<file path="src/rtl/counter_pkg.sv">
// Shared types for the mod_counter family: count mode encoding and direction constants.
package counter_pkg;

    typedef enum logic [1:0] {
        MODE_UP     = 2'd0,
        MODE_DOWN   = 2'd1,
        MODE_BOUNCE = 2'd2,
        MODE_HOLD   = 2'd3
    } count_mode_t;

    localparam logic DIR_UP   = 1'b0;
    localparam logic DIR_DOWN = 1'b1;

endpackage

</file>
<file path="src/rtl/bin2gray.sv">
// Combinational binary-to-Gray converter, used by mod_counter when COUNTER_GRAY_OUT_EN is defined.
module bin2gray #(
    parameter int WIDTH = 2
) (
    input  logic [WIDTH-1:0] bin_i,
    output logic [WIDTH-1:0] gray_o
);

    assign gray_o = bin_i ^ (bin_i >> 1);

endmodule

</file>
<file path="src/rtl/mod_counter.sv">
// Parametrised up/down/bounce/hold counter with load, enable and terminal-count pulse.
// Optional registered Gray output is enabled by defining COUNTER_GRAY_OUT_EN.
module mod_counter
    import counter_pkg::*;
#(
    parameter int               WIDTH = 2,
    parameter logic [WIDTH-1:0] MAX   = {WIDTH{1'b1}}
) (
    input  logic             clk,
    input  logic             reset,
    input  logic             en,
    input  logic             load,
    input  logic [WIDTH-1:0] load_val,
    input  logic [1:0]       mode,
    output logic [WIDTH-1:0] Q,
    output logic             dir,
    output logic             tc
`ifdef COUNTER_GRAY_OUT_EN
    ,
    output logic [WIDTH-1:0] gray
`endif
);

    localparam logic [WIDTH-1:0] ONE = WIDTH'(1);

    count_mode_t      mode_e;
    logic [WIDTH-1:0] q_q, q_d;
    logic             dir_q, dir_d;
    logic             tc_q, tc_d;

    assign mode_e = count_mode_t'(mode);

    // NOTE: every output of this block gets a default first, so no path leaves one unassigned and no latch is inferred.
    always_comb begin
        q_d   = q_q;
        dir_d = dir_q;
        tc_d  = 1'b0;
        if (load) begin
            // Clamp rather than truncate so the count never leaves 0..MAX.
            q_d = (load_val > MAX) ? MAX : load_val;
        end else if (en) begin
            case (mode_e)
                MODE_UP: begin
                    dir_d = DIR_UP;
                    if (q_q == MAX) begin
                        q_d  = '0;
                        tc_d = 1'b1;
                    end else begin
                        q_d = q_q + ONE;
                    end
                end
                MODE_DOWN: begin
                    dir_d = DIR_DOWN;
                    if (q_q == '0) begin
                        q_d  = MAX;
                        tc_d = 1'b1;
                    end else begin
                        q_d = q_q - ONE;
                    end
                end
                MODE_BOUNCE: begin
                    if (dir_q == DIR_UP) begin
                        if (q_q == MAX) begin
                            dir_d = DIR_DOWN;
                            q_d   = MAX - ONE;
                            tc_d  = 1'b1;
                        end else begin
                            q_d = q_q + ONE;
                        end
                    end else begin
                        if (q_q == '0) begin
                            dir_d = DIR_UP;
                            q_d   = ONE;
                            tc_d  = 1'b1;
                        end else begin
                            q_d = q_q - ONE;
                        end
                    end
                end
                default: begin
                    q_d   = q_q;
                    dir_d = dir_q;
                end
            endcase
        end
    end

    // NOTE: state registers use non-blocking assignments so all flops update together at the edge.
    always_ff @(posedge clk) begin
        if (!reset) begin
            q_q   <= '0;
            dir_q <= DIR_UP;
            tc_q  <= 1'b0;
        end else begin
            q_q   <= q_d;
            dir_q <= dir_d;
            tc_q  <= tc_d;
        end
    end

    assign Q   = q_q;
    assign dir = dir_q;
    assign tc  = tc_q;

`ifdef COUNTER_GRAY_OUT_EN
    logic [WIDTH-1:0] gray_d, gray_q;

    // Converting the next count keeps gray aligned with Q in the same cycle.
    bin2gray #(.WIDTH(WIDTH)) u_bin2gray (
        .bin_i  (q_d),
        .gray_o (gray_d)
    );

    always_ff @(posedge clk) begin
        if (!reset) begin
            gray_q <= '0;
        end else begin
            gray_q <= gray_d;
        end
    end

    assign gray = gray_q;
`endif

endmodule

</file>
<file path="config.mk">
export PLATFORM = ihp-sg13g2
export DESIGN_NAME = mod_counter
export DESIGN_NICKNAME = d
export VERILOG_FILES = /design/src/rtl/counter_pkg.sv /design/src/rtl/bin2gray.sv /design/src/rtl/mod_counter.sv
export SDC_FILE = /design/constraint.sdc
export NUM_CORES = 1
export LEC_CHECK = 0
export BUFFER_PORTS_ARGS = -buffer_cell sg13g2_buf_4
export CORE_AREA = 20 20 83 86
export CTS_CLUSTER_DIAMETER = 60
export CTS_CLUSTER_SIZE = 7
export DETAILED_ROUTE_END_ITERATION = 10
export DIE_AREA = 0 0 103 106
export GPL_ROUTABILITY_DRIVEN = 0
export MAX_ROUTING_LAYER = Metal4
export PLACE_DENSITY = 0.42
export SLEW_MARGIN = 20
export SYNTH_ARGS = -nofsm -noshare
export SYNTH_HDL_FRONTEND = slang
export SYNTH_HIERARCHICAL = 1
export SYNTH_SLANG_ARGS = --single-unit
</file>
<file path="constraint.sdc">
create_clock -name clk -period 0.8 [get_ports clk]
set_input_delay 0.16 -clock clk [delete_from_list [all_inputs] [get_ports clk]]
set_output_delay 0.16 -clock clk [all_outputs]
set_load 0.01 [all_outputs]
</file>
==> results by group, run 1 <==
Die
  • Starting Density: 14.18%
  • Top-Level Pins: 12
  • Core area: 3774 µm²
  • Die H: 106 µm
  • Row cnt: 16
  • Tapcells inserted: 0
  • Die area: 10920 µm²
  • Die width: 103 µm

STA
  • RSZ-0062 raised after global routing: false
  • Worst slew margin relative to its limit: 96.54%
  • Max Fclk: 1.404 GHz
  • Period minus WS final: slightly above 0.7 ns
  • Setup TNS Final: 0 ns
  • Max-slew violations: 0
  • Slew @ Worst Pin: 0.08682 ns
  • Max-fanout violation count: 0
  • Clock skew: 0.0004691 ns
  • Setup violators final: 0
  • Fin crit share: 89.04%
  • Final hold vios: 0

Placed design
  • HPWL after detailed placement: approximately 1000 µm
  • IO buf count: 11

Drt
  • Routed WL per cell: 20.25 µm
  • DRC: 0
  • First-pass DRT Iterations: 2
  • Iter 0 DRT Violations: 8
  • Vias post-DR: approximately 310
  • Vias/cell: 5.016
  • WL final: approximately 1200 µm
  • Post-DRT Antenna Nets: 0

Yosys
  • Simple logic cell fraction of the synthesized area: 32.21%
  • Ys flop type: dfrbpq_1
  • Synth top area share: 36.61%
  • Xor/xnor share of the synthesized area: 5.424%
  • Seq cells post-synth: 4
  • Avg Cell Area, Syn: 13.05 µm²
  • Synth top area cells: dfrbpq_1 (37%), a21oi_1 (10%), nand2b_1 (8.5%), o21ai_1 (6.8%), nand2_1 (5.4%)
  • Mux contribution to synthesized area: 0%
  • Count leader, synth: a21oi_1
  • Compound-cell area share of the yosys netlist: 21.35%
  • Commonest cells post-synth: a21oi_1 (6), nand2b_1 (5), dfrbpq_1 (4), nand2_1 (4), o21ai_1 (4)
  • Yosys cell types: 19
  • Post-synthesis sequential area ratio: 36.61%
  • Main combinational cell family by area after synthesis: simple AND/OR/NAND/NOR gates
  • Synth Instances: 41
  • Largest area contributor in the netlist: dfrbpq_1
  • Total number of yosys warnings: 3
  • Synth Cell Area: 535.2 µm²

Clock tree
  • H-tree Lvls: 1
  • CTS tree: done
  • Cts bufs inserted: 3
  • Hold-fix buffers at CTS: 0
  • CTS resizes: 0
  • Clock tree root driver cell: buf_2
  • Post-CTS setup buffer count: 0
  • CTS max path bufs: 2
  • Worst-path clk slew: ~0.03 ns
  • Clock Latency Late Sink: 0.13 ns
  • CTS sink count: 4

Cells and area
  • Area grow syn2layout: 45.76%
  • Final nets: slightly above 70
  • Fraction of layout cells with a size suffix above 1: 36.07%
  • ANT cells: 0
  • Core Util, Final: 20.67%

Power
  • Power density cells: 655.1 nW/µm²
  • Worst vdd ir: approximately 4.4 mV
  • Pleak: 0.1883 µW

Worst setup path
  • Setup CP Type: register to register
  • CP max FO: 5
  • Critical Path Source Type: register
  • Crit. End Element: register
  • Crit path DAT: about 0.7 ns
  • Req. time, crit path: 0.80 ns
  • Reg2Reg Depth: 5

Run status
  • Status: complete, no violations

Hold path
  • WHS Path Cells: 3
  • HP Class: input port to register

Global routing
  • GRT overflow: 0
  • Total GRT Usage: under 10%
  • First-pass GRT wire length: 1944 µm
  • Vias in the first global route: 335
  • Largest net degree at the start of global routing: 8
  • Initial antenna violation count: 0

Flow run
  • Max Cap Viol: 0
[logic make-up (layout without fill, tap and decap cells)]
family,count (synthesis),count (layout)
and+or+nand+nor,19,19
AOI/OAI and AO/OA,12,12
DFF,4,4
buffers and inverters,3,20
xor gates and xnor gates,2,2
other,1,4
[report_power, final]
| part | total (µW) | internal [µW] | switching, µW |
|---|---|---|---|
| registers | 295 | 286 | 8.46 |
| logic | 99.8 | 54.9 | 44.9 |
| clock network | 117 | 72.9 | 43.5 |
| total | 511 | 414 | 96.8 |
[cell usage in the layout, fill, tap and decap left out, types with 2 or more instances in the layout]
cell,Yosys,routed
tiehi,1,4
inv_1,3,3
buf_2,0,5
nand2_1,4,3
dfrbpq_1,4,2
o21ai_1,4,4
a21oi_1,6,6
nand2_2,1,2
nand2b_1,5,5
buf_4,0,11
and2_1,2,2
dfrbpq_2,0,2
[area by class of cell]
cell class / instances / area (µm²)
Clock buffer: 3 / 27.22
Fill cell: 286 / 2994
Inverter: 3 / 16.33
Multi-Input combinational cell: 33 / 323.0
Sequential cell: 4 / 199.6
Tie cell: 4 / 29.03
Timing Repair Buffer: 14 / 185.1
[worst paths after layout]
| kind | start | to | slack, ns |
|---|---|---|---|
| worst max-delay path | Q[0] | dir | 0.09 |
| worst min register to register | dir | dir | 0.32 |
| worst min-delay path | reset | tc | 0.19 |
| worst max register to register | Q[0] | dir | 0.09 |
[worst max-delay path: stages, from the launching register on]
cell and delay [ns]:
dfrbpq_2 0.21, buf_2 0.10, o21ai_1 0.06, a22oi_1 0.08, nor2_1 0.05, nor3_1 0.08
[per-layer routing]
layer   wire length (µm)  vias up  part of all wire (%)  GRT usage, %
Metal1                 -      176                     -             -
Metal2               618      130                    50         3.494
Metal3               617        0                    50         3.489
Metal4                 0        0                     0             0
Metal5                 0        -                     0             -
[state kept, by name, indices dropped and copies added (netlist names)]
| name | count |
|---|---|
| Q | 2 |
| tc | 1 |
| dir | 1 |
[metrics by stage]
step / instances / setup slack (ns) / power [µW] / hold WS (ns) / area [µm²]
final: 61 / 0.08768 / 511.1 / 0.1932 / 780.2
after detailed placement: 58 / 0.02828 / 392.0 / 0.3254 / 742.1
after global routing: 61 / 0.006876 / 541.9 / 0.1958 / 780.2
after floorplan: 44 / 0.07023 / 337.2 / 0.2417 / 557.0
after CTS: 61 / 0.03529 / 512.7 / 0.1889 / 769.3
after global placement: 58 / 0.02593 / 394.7 / 0.3265 / 742.1
(Power assumes the default switching activity.)
==> run 2, diff against run 1 <==
CTS_BUF_LIST = sg13g2_buf_4 sg13g2_buf_8   (was unset)
PLACE_DENSITY = 0.41   (was 0.42)
clock period = 0.9 ns   (was 0.8 ns; I/O delays follow)
==> run 2 against run 1 <==
  * Sequential cell count unchanged
  * Non-clock buffer count fell by 2
  * Via count decreased by 3.3%
  * Clock-buffer cell count unchanged
  * Sequential share of layout area hardly changed
  * Critical path type is now register to output port
  * Critical endpoint is now Q[0]
  * Largest power group unchanged
==> results by group, run 2 (synthesized netlist as in run 1, its figures left out) <==
Cells and area
  • Most frequent cells in the layout: buf_4 (14), a21oi_1 (6), nand2b_1 (5)
  • Fraction of layout cells with a size suffix above 1: 27.12%
  • Final nets: 69
  • Commonest non-fill, non-tap cell in the layout: buf_4
  • Largest register FFs: 2
  • Finished layout cell area: 767.5 µm²
  • ANT cells: 0
  • Area grow syn2layout: 43.39%

Clock tree
  • Worst-path clk slew: 0.03 ns
  • CTS max path bufs: 2
  • CTS tree: done
  • Clock Latency Late Sink: 0.15 ns
  • CTS sink count: 4
  • Hold-fix buffers at CTS: 0
  • Cts bufs inserted: 3
  • H-tree Lvls: 1
  • Post-CTS setup buffer count: 0
  • CTS resizes: 0
  • Clock tree root driver cell: buf_4

STA
  • RSZ-0062 raised after global routing: false
  • Setup violators final: 0
  • Setup TNS Final: 0 ns
  • Worst slew margin relative to its limit: a little over nine tenths
  • Max Fclk: approximately 1.3 GHz
  • Max-slew violations: 0
  • Period minus WS final: 0.7909 ns
  • Max-fanout violation count: 0
  • Clock skew: 0.00004927 ns
  • Fin crit share: roughly 88%
  • Final hold vios: 0
  • Slew @ Worst Pin: 0.1340 ns

Global routing
  • GRT overflow: 0
  • Vias in the first global route: 340
  • Largest net degree at the start of global routing: 8
  • Total GRT Usage: under 10%
  • First-pass GRT wire length: 1958 µm
  • Initial antenna violation count: 0

Die
  • Tapcells inserted: 0
  • Die H: 106 µm
  • Die width: roughly 100 µm
  • Starting Density: 14.18%
  • Top-Level Pins: 12
  • Die area: 10920 µm²
  • Row cnt: 16
  • Core area: 3774 µm²

Drt
  • Iter 0 DRT Violations: 17
  • Vias post-DR: 296
  • WL Metal4: 0 µm
  • Routed WL per cell: 19.75 µm
  • Post-DRT Antenna Nets: 0
  • Vias/cell: 5.017
  • First-pass DRT Iterations: 2
  • DRT Metal2 WL: just over 500 µm
  • WL final: between 1000 and 1500 µm
  • Metal3 wire len: 656 µm
  • Top Layer Used: Metal3
  • DRC: 0

Worst setup path
  • Crit-path cells: buf_1, buf_4
  • CP max FO: 6
  • Crit. End Element: output port
  • Setup CP Type: register to output port
  • Slowest cell on crit path: dfrbpq_1
  • Crit path DAT: 0.61 ns
  • Critical Path Source Type: register
  • Req. time, crit path: 0.72 ns
  • Max incr delay on CP: approximately 0.24 ns

Placed design
  • HPWL after detailed placement: 975.8 µm
  • Dpl cell area: 723.9 µm²
  • IO buf count: 11

Flow run
  • Max Cap Viol: 0

Power
  • Power density cells: 659.6 nW/µm²
  • Final Power: about 510 µW
  • Pleak: 0.1901 µW
  • Worst vdd ir: slightly below 3 mV

Run status
  • Status: complete, no violations

Hold path
  • HP Class: input port to register
[run 2: worst paths after layout]
kind         start   end  slack [ns]  cells past startpoint
max           Q[0]  Q[0]        0.11                      2
min          reset   dir        0.19                      3
max reg2reg   Q[1]  Q[1]        0.12                      4
min reg2reg    dir   dir        0.33                      2
[run 2: area by class of cell]
type	count	area, µm²
clock buffers	3	43.55
fillers	280	3006
tie cells	4	29.03
multi-input cells	33	315.7
inverters	3	16.33
flip-flops and latches	4	196.0
repair buffers	12	166.9
[run 2: power breakdown]
part | total [µW] | switching, µW | internal (µW)
sequential | 261 | 8.91 | 252
combinational | 80.6 | 35.9 | 44.7
clock | 164 | 43.4 | 121
[run 2: per-layer routing]
layer | GRT usage (%) | vias to the layer above
Metal5 | - | -
Metal4 | 0 | 0
Metal3 | 3.687 | 0
Metal2 | 3.356 | 123
Metal1 | - | 173
[run 2: critical path: cells and delay by family, from the launching register on]
family | cells | cell delay, ns
flops | 1 | 0.24
buf+inv | 2 | 0.22
[run 2: metrics by stage]
stage | setup WS [ns] | hold WS [ns] | utilization [%] | cells
detailed placement | 0.08104 | 0.3294 | 19.18 | 56
finish | 0.1091 | 0.1924 | 20.34 | 59
CTS | 0.08934 | 0.1916 | 20.34 | 59
global placement | 0.08768 | 0.3312 | 19.18 | 56
floorplan | 0.1702 | 0.2617 | - | 44
global route | 0.009799 | 0.1989 | 20.34 | 59
==> run 3, diff against run 2 <==
PLACE_DENSITY = unset   (was 0.41)
PLACE_DENSITY_LB_ADDON = 0.2   (was unset)
==> run 3 against run 2 <==
  * Sequential power about the same
  * Non-clock buffer count unchanged
  * Maximum frequency down 0.51%
  * Register-to-register slack about the same
  * Die area unchanged
  * Cell area unchanged
  * Via count up 4.1%
  * Clock-buffer cell count unchanged
  * Routed wire length up 3.1%
  * Global-route usage up 0.095 points
  * Clock power up 3%
  * Critical endpoint is now Q[1]
  * Highest routed layer is now Metal4
==> results by group, run 3 (synthesized netlist as in run 1, its figures left out) <==
Global routing
  • Largest net degree at the start of global routing: 8
  • First-pass GRT wire length: 2044 µm
  • Vias in the first global route: 344
  • GRT overflow: 0
  • Total GRT Usage: 2.599%
  • Initial antenna violation count: 0

Drt
  • Iter 0 DRT Violations: 17
  • WL final: roughly 1200 µm
  • Routed WL per cell: 20.36 µm
  • DRC: 0
  • First-pass DRT Iterations: 4
  • Post-DRT Antenna Nets: 0
  • Vias/cell: 5.220
  • Vias post-DR: 308

Die
  • Die area: 10920 µm²
  • Top-Level Pins: 12
  • Row cnt: 16
  • Tapcells inserted: 0
  • Die H: 106 µm
  • Core area: around 3800 µm²
  • Starting Density: 14.18%
  • Die width: roughly 100 µm

Clock tree
  • CTS max path bufs: 2
  • H-tree Lvls: 1
  • CTS resizes: 0
  • Cts bufs inserted: 3
  • CTS tree: done
  • Clock tree root driver cell: buf_4
  • Worst-path clk slew: ~0.030 ns
  • CTS sink count: 4
  • Post-CTS setup buffer count: 0
  • Hold-fix buffers at CTS: 0
  • Clock Latency Late Sink: 0.15 ns

Worst setup path
  • Req. time, crit path: 0.92 ns
  • Critical Path Source Type: register
  • Reg2Reg Depth: 4
  • Crit. End Element: register
  • Setup CP Type: register to register
  • Slowest cell on crit path: dfrbpq_1
  • Crit path DAT: between 0.8 and 0.9 ns
  • Worst R2R End: Q[1]
  • Crit-path cells: nand2_1, nand2b_1, nand4_1, o21ai_1
  • Worst r2r src: Q[0]
  • CP bufs+invs: 0
  • Max incr delay on CP: between 0.2 and 0.3 ns
  • CP max FO: 7
  • R2R Setup Slk: 0.11 ns
  • Top delay family on crit path: simple AND/OR/NAND/NOR gates

Power
  • Power density cells: 665.9 nW/µm²
  • Worst vdd ir: 9.491 mV
  • Pleak: 0.1877 µW

Hold path
  • WHS Path Cells: 3
  • Hold path endpoint: tc
  • Hold Crit Start: reset
  • HP Class: input port to register

Run status
  • Status: complete, no violations

STA
  • Period minus WS final: 0.7949 ns
  • Setup TNS Final: 0 ns
  • Slew @ Worst Pin: ~0.14 ns
  • Clock skew: 0.0004426 ns
  • Max-slew violations: 0
  • RSZ-0062 raised after global routing: false
  • Setup violators final: 0
  • Final hold vios: 0
  • Worst slew margin relative to its limit: between 90% and 100%
  • Max Fclk: about 1.3 GHz
  • Max-fanout violation count: 0
  • Fin crit share: 88.32%

Cells and area
  • Most frequent cells in the layout: buf_4 (14), a21oi_1 (6), nand2b_1 (5)
  • Area grow syn2layout: 43.39%
  • ANT cells: 0
  • Commonest non-fill, non-tap cell in the layout: buf_4
  • Fraction of layout cells with a size suffix above 1: 27.12%
  • Largest register FFs: 2
  • Final nets: 69
  • Non-filler instance count after layout: 59

Placed design
  • Placed Cells: 56
  • IO buf count: 11
  • HPWL after detailed placement: 981.9 µm

Flow run
  • Max Cap Viol: 0
==> run 3: how the worst max path moves through the flow <==
| stage | cells after the start | end | start |
|---|---|---|---|
| 2_1_floorplan | 4 | tc | Q[0] |
| 3_3_place_gp | 5 | Q[1] | en |
| 3_5_place_dp | 5 | Q[1] | en |
| 4_1_cts | 4 | Q[1] | Q[0] |
| 5_1_grt | 4 | Q[1] | Q[0] |
| 6_report | 4 | Q[1] | Q[0] |
==> run 3: power by group <==
part,internal [µW],switching [µW]
registers,252,9.53
logic,44.7,35.8
clock network,121,47.7
==> run 3: metal layers <==
metal   vias to the layer above  wire length [µm]  track usage, %
Metal5                        -                 0               -
Metal4                        0                 3               0
Metal3                        2               698           3.785
Metal2                      133               499           3.540
Metal1                      173                 -               -
==> run 3: area by class of cell <==
| class | count | area, µm² |
|---|---|---|
| sequential | 4 | 196.0 |
| inverter | 3 | 16.33 |
| multi-input combinational | 33 | 315.7 |
| clock buffer | 3 | 43.55 |
| timing repair buffer | 12 | 166.9 |
| tie | 4 | 29.03 |
| fill | 289 | 3006 |
==> run 3: per-stage QoR <==
| stage | setup WS (ns) | total power, µW | utilization, % | cell area [µm²] | hold WS, ns |
|---|---|---|---|---|---|
| 2_1_floorplan | 0.1702 | 299.7 | - | 557.0 | 0.2617 |
| 3_3_place_gp | 0.08456 | 346.0 | 19.18 | 723.9 | 0.3276 |
| 3_5_place_dp | 0.09062 | 344.0 | 19.18 | 723.9 | 0.3229 |
| 4_1_cts | 0.1168 | 515.5 | 20.34 | 767.5 | 0.1922 |
| 5_1_grt | 0.05506 | 546.8 | 20.34 | 767.5 | 0.1869 |
| 6_report | 0.1051 | 511.1 | 20.34 | 767.5 | 0.1913 |
==> run 3: tightest hold or removal path, delay by kind of cell <==
family	cells	cell delay, ns
simple gates	1	0.03
compound gates	1	0.03
buf+inv	1	0.07
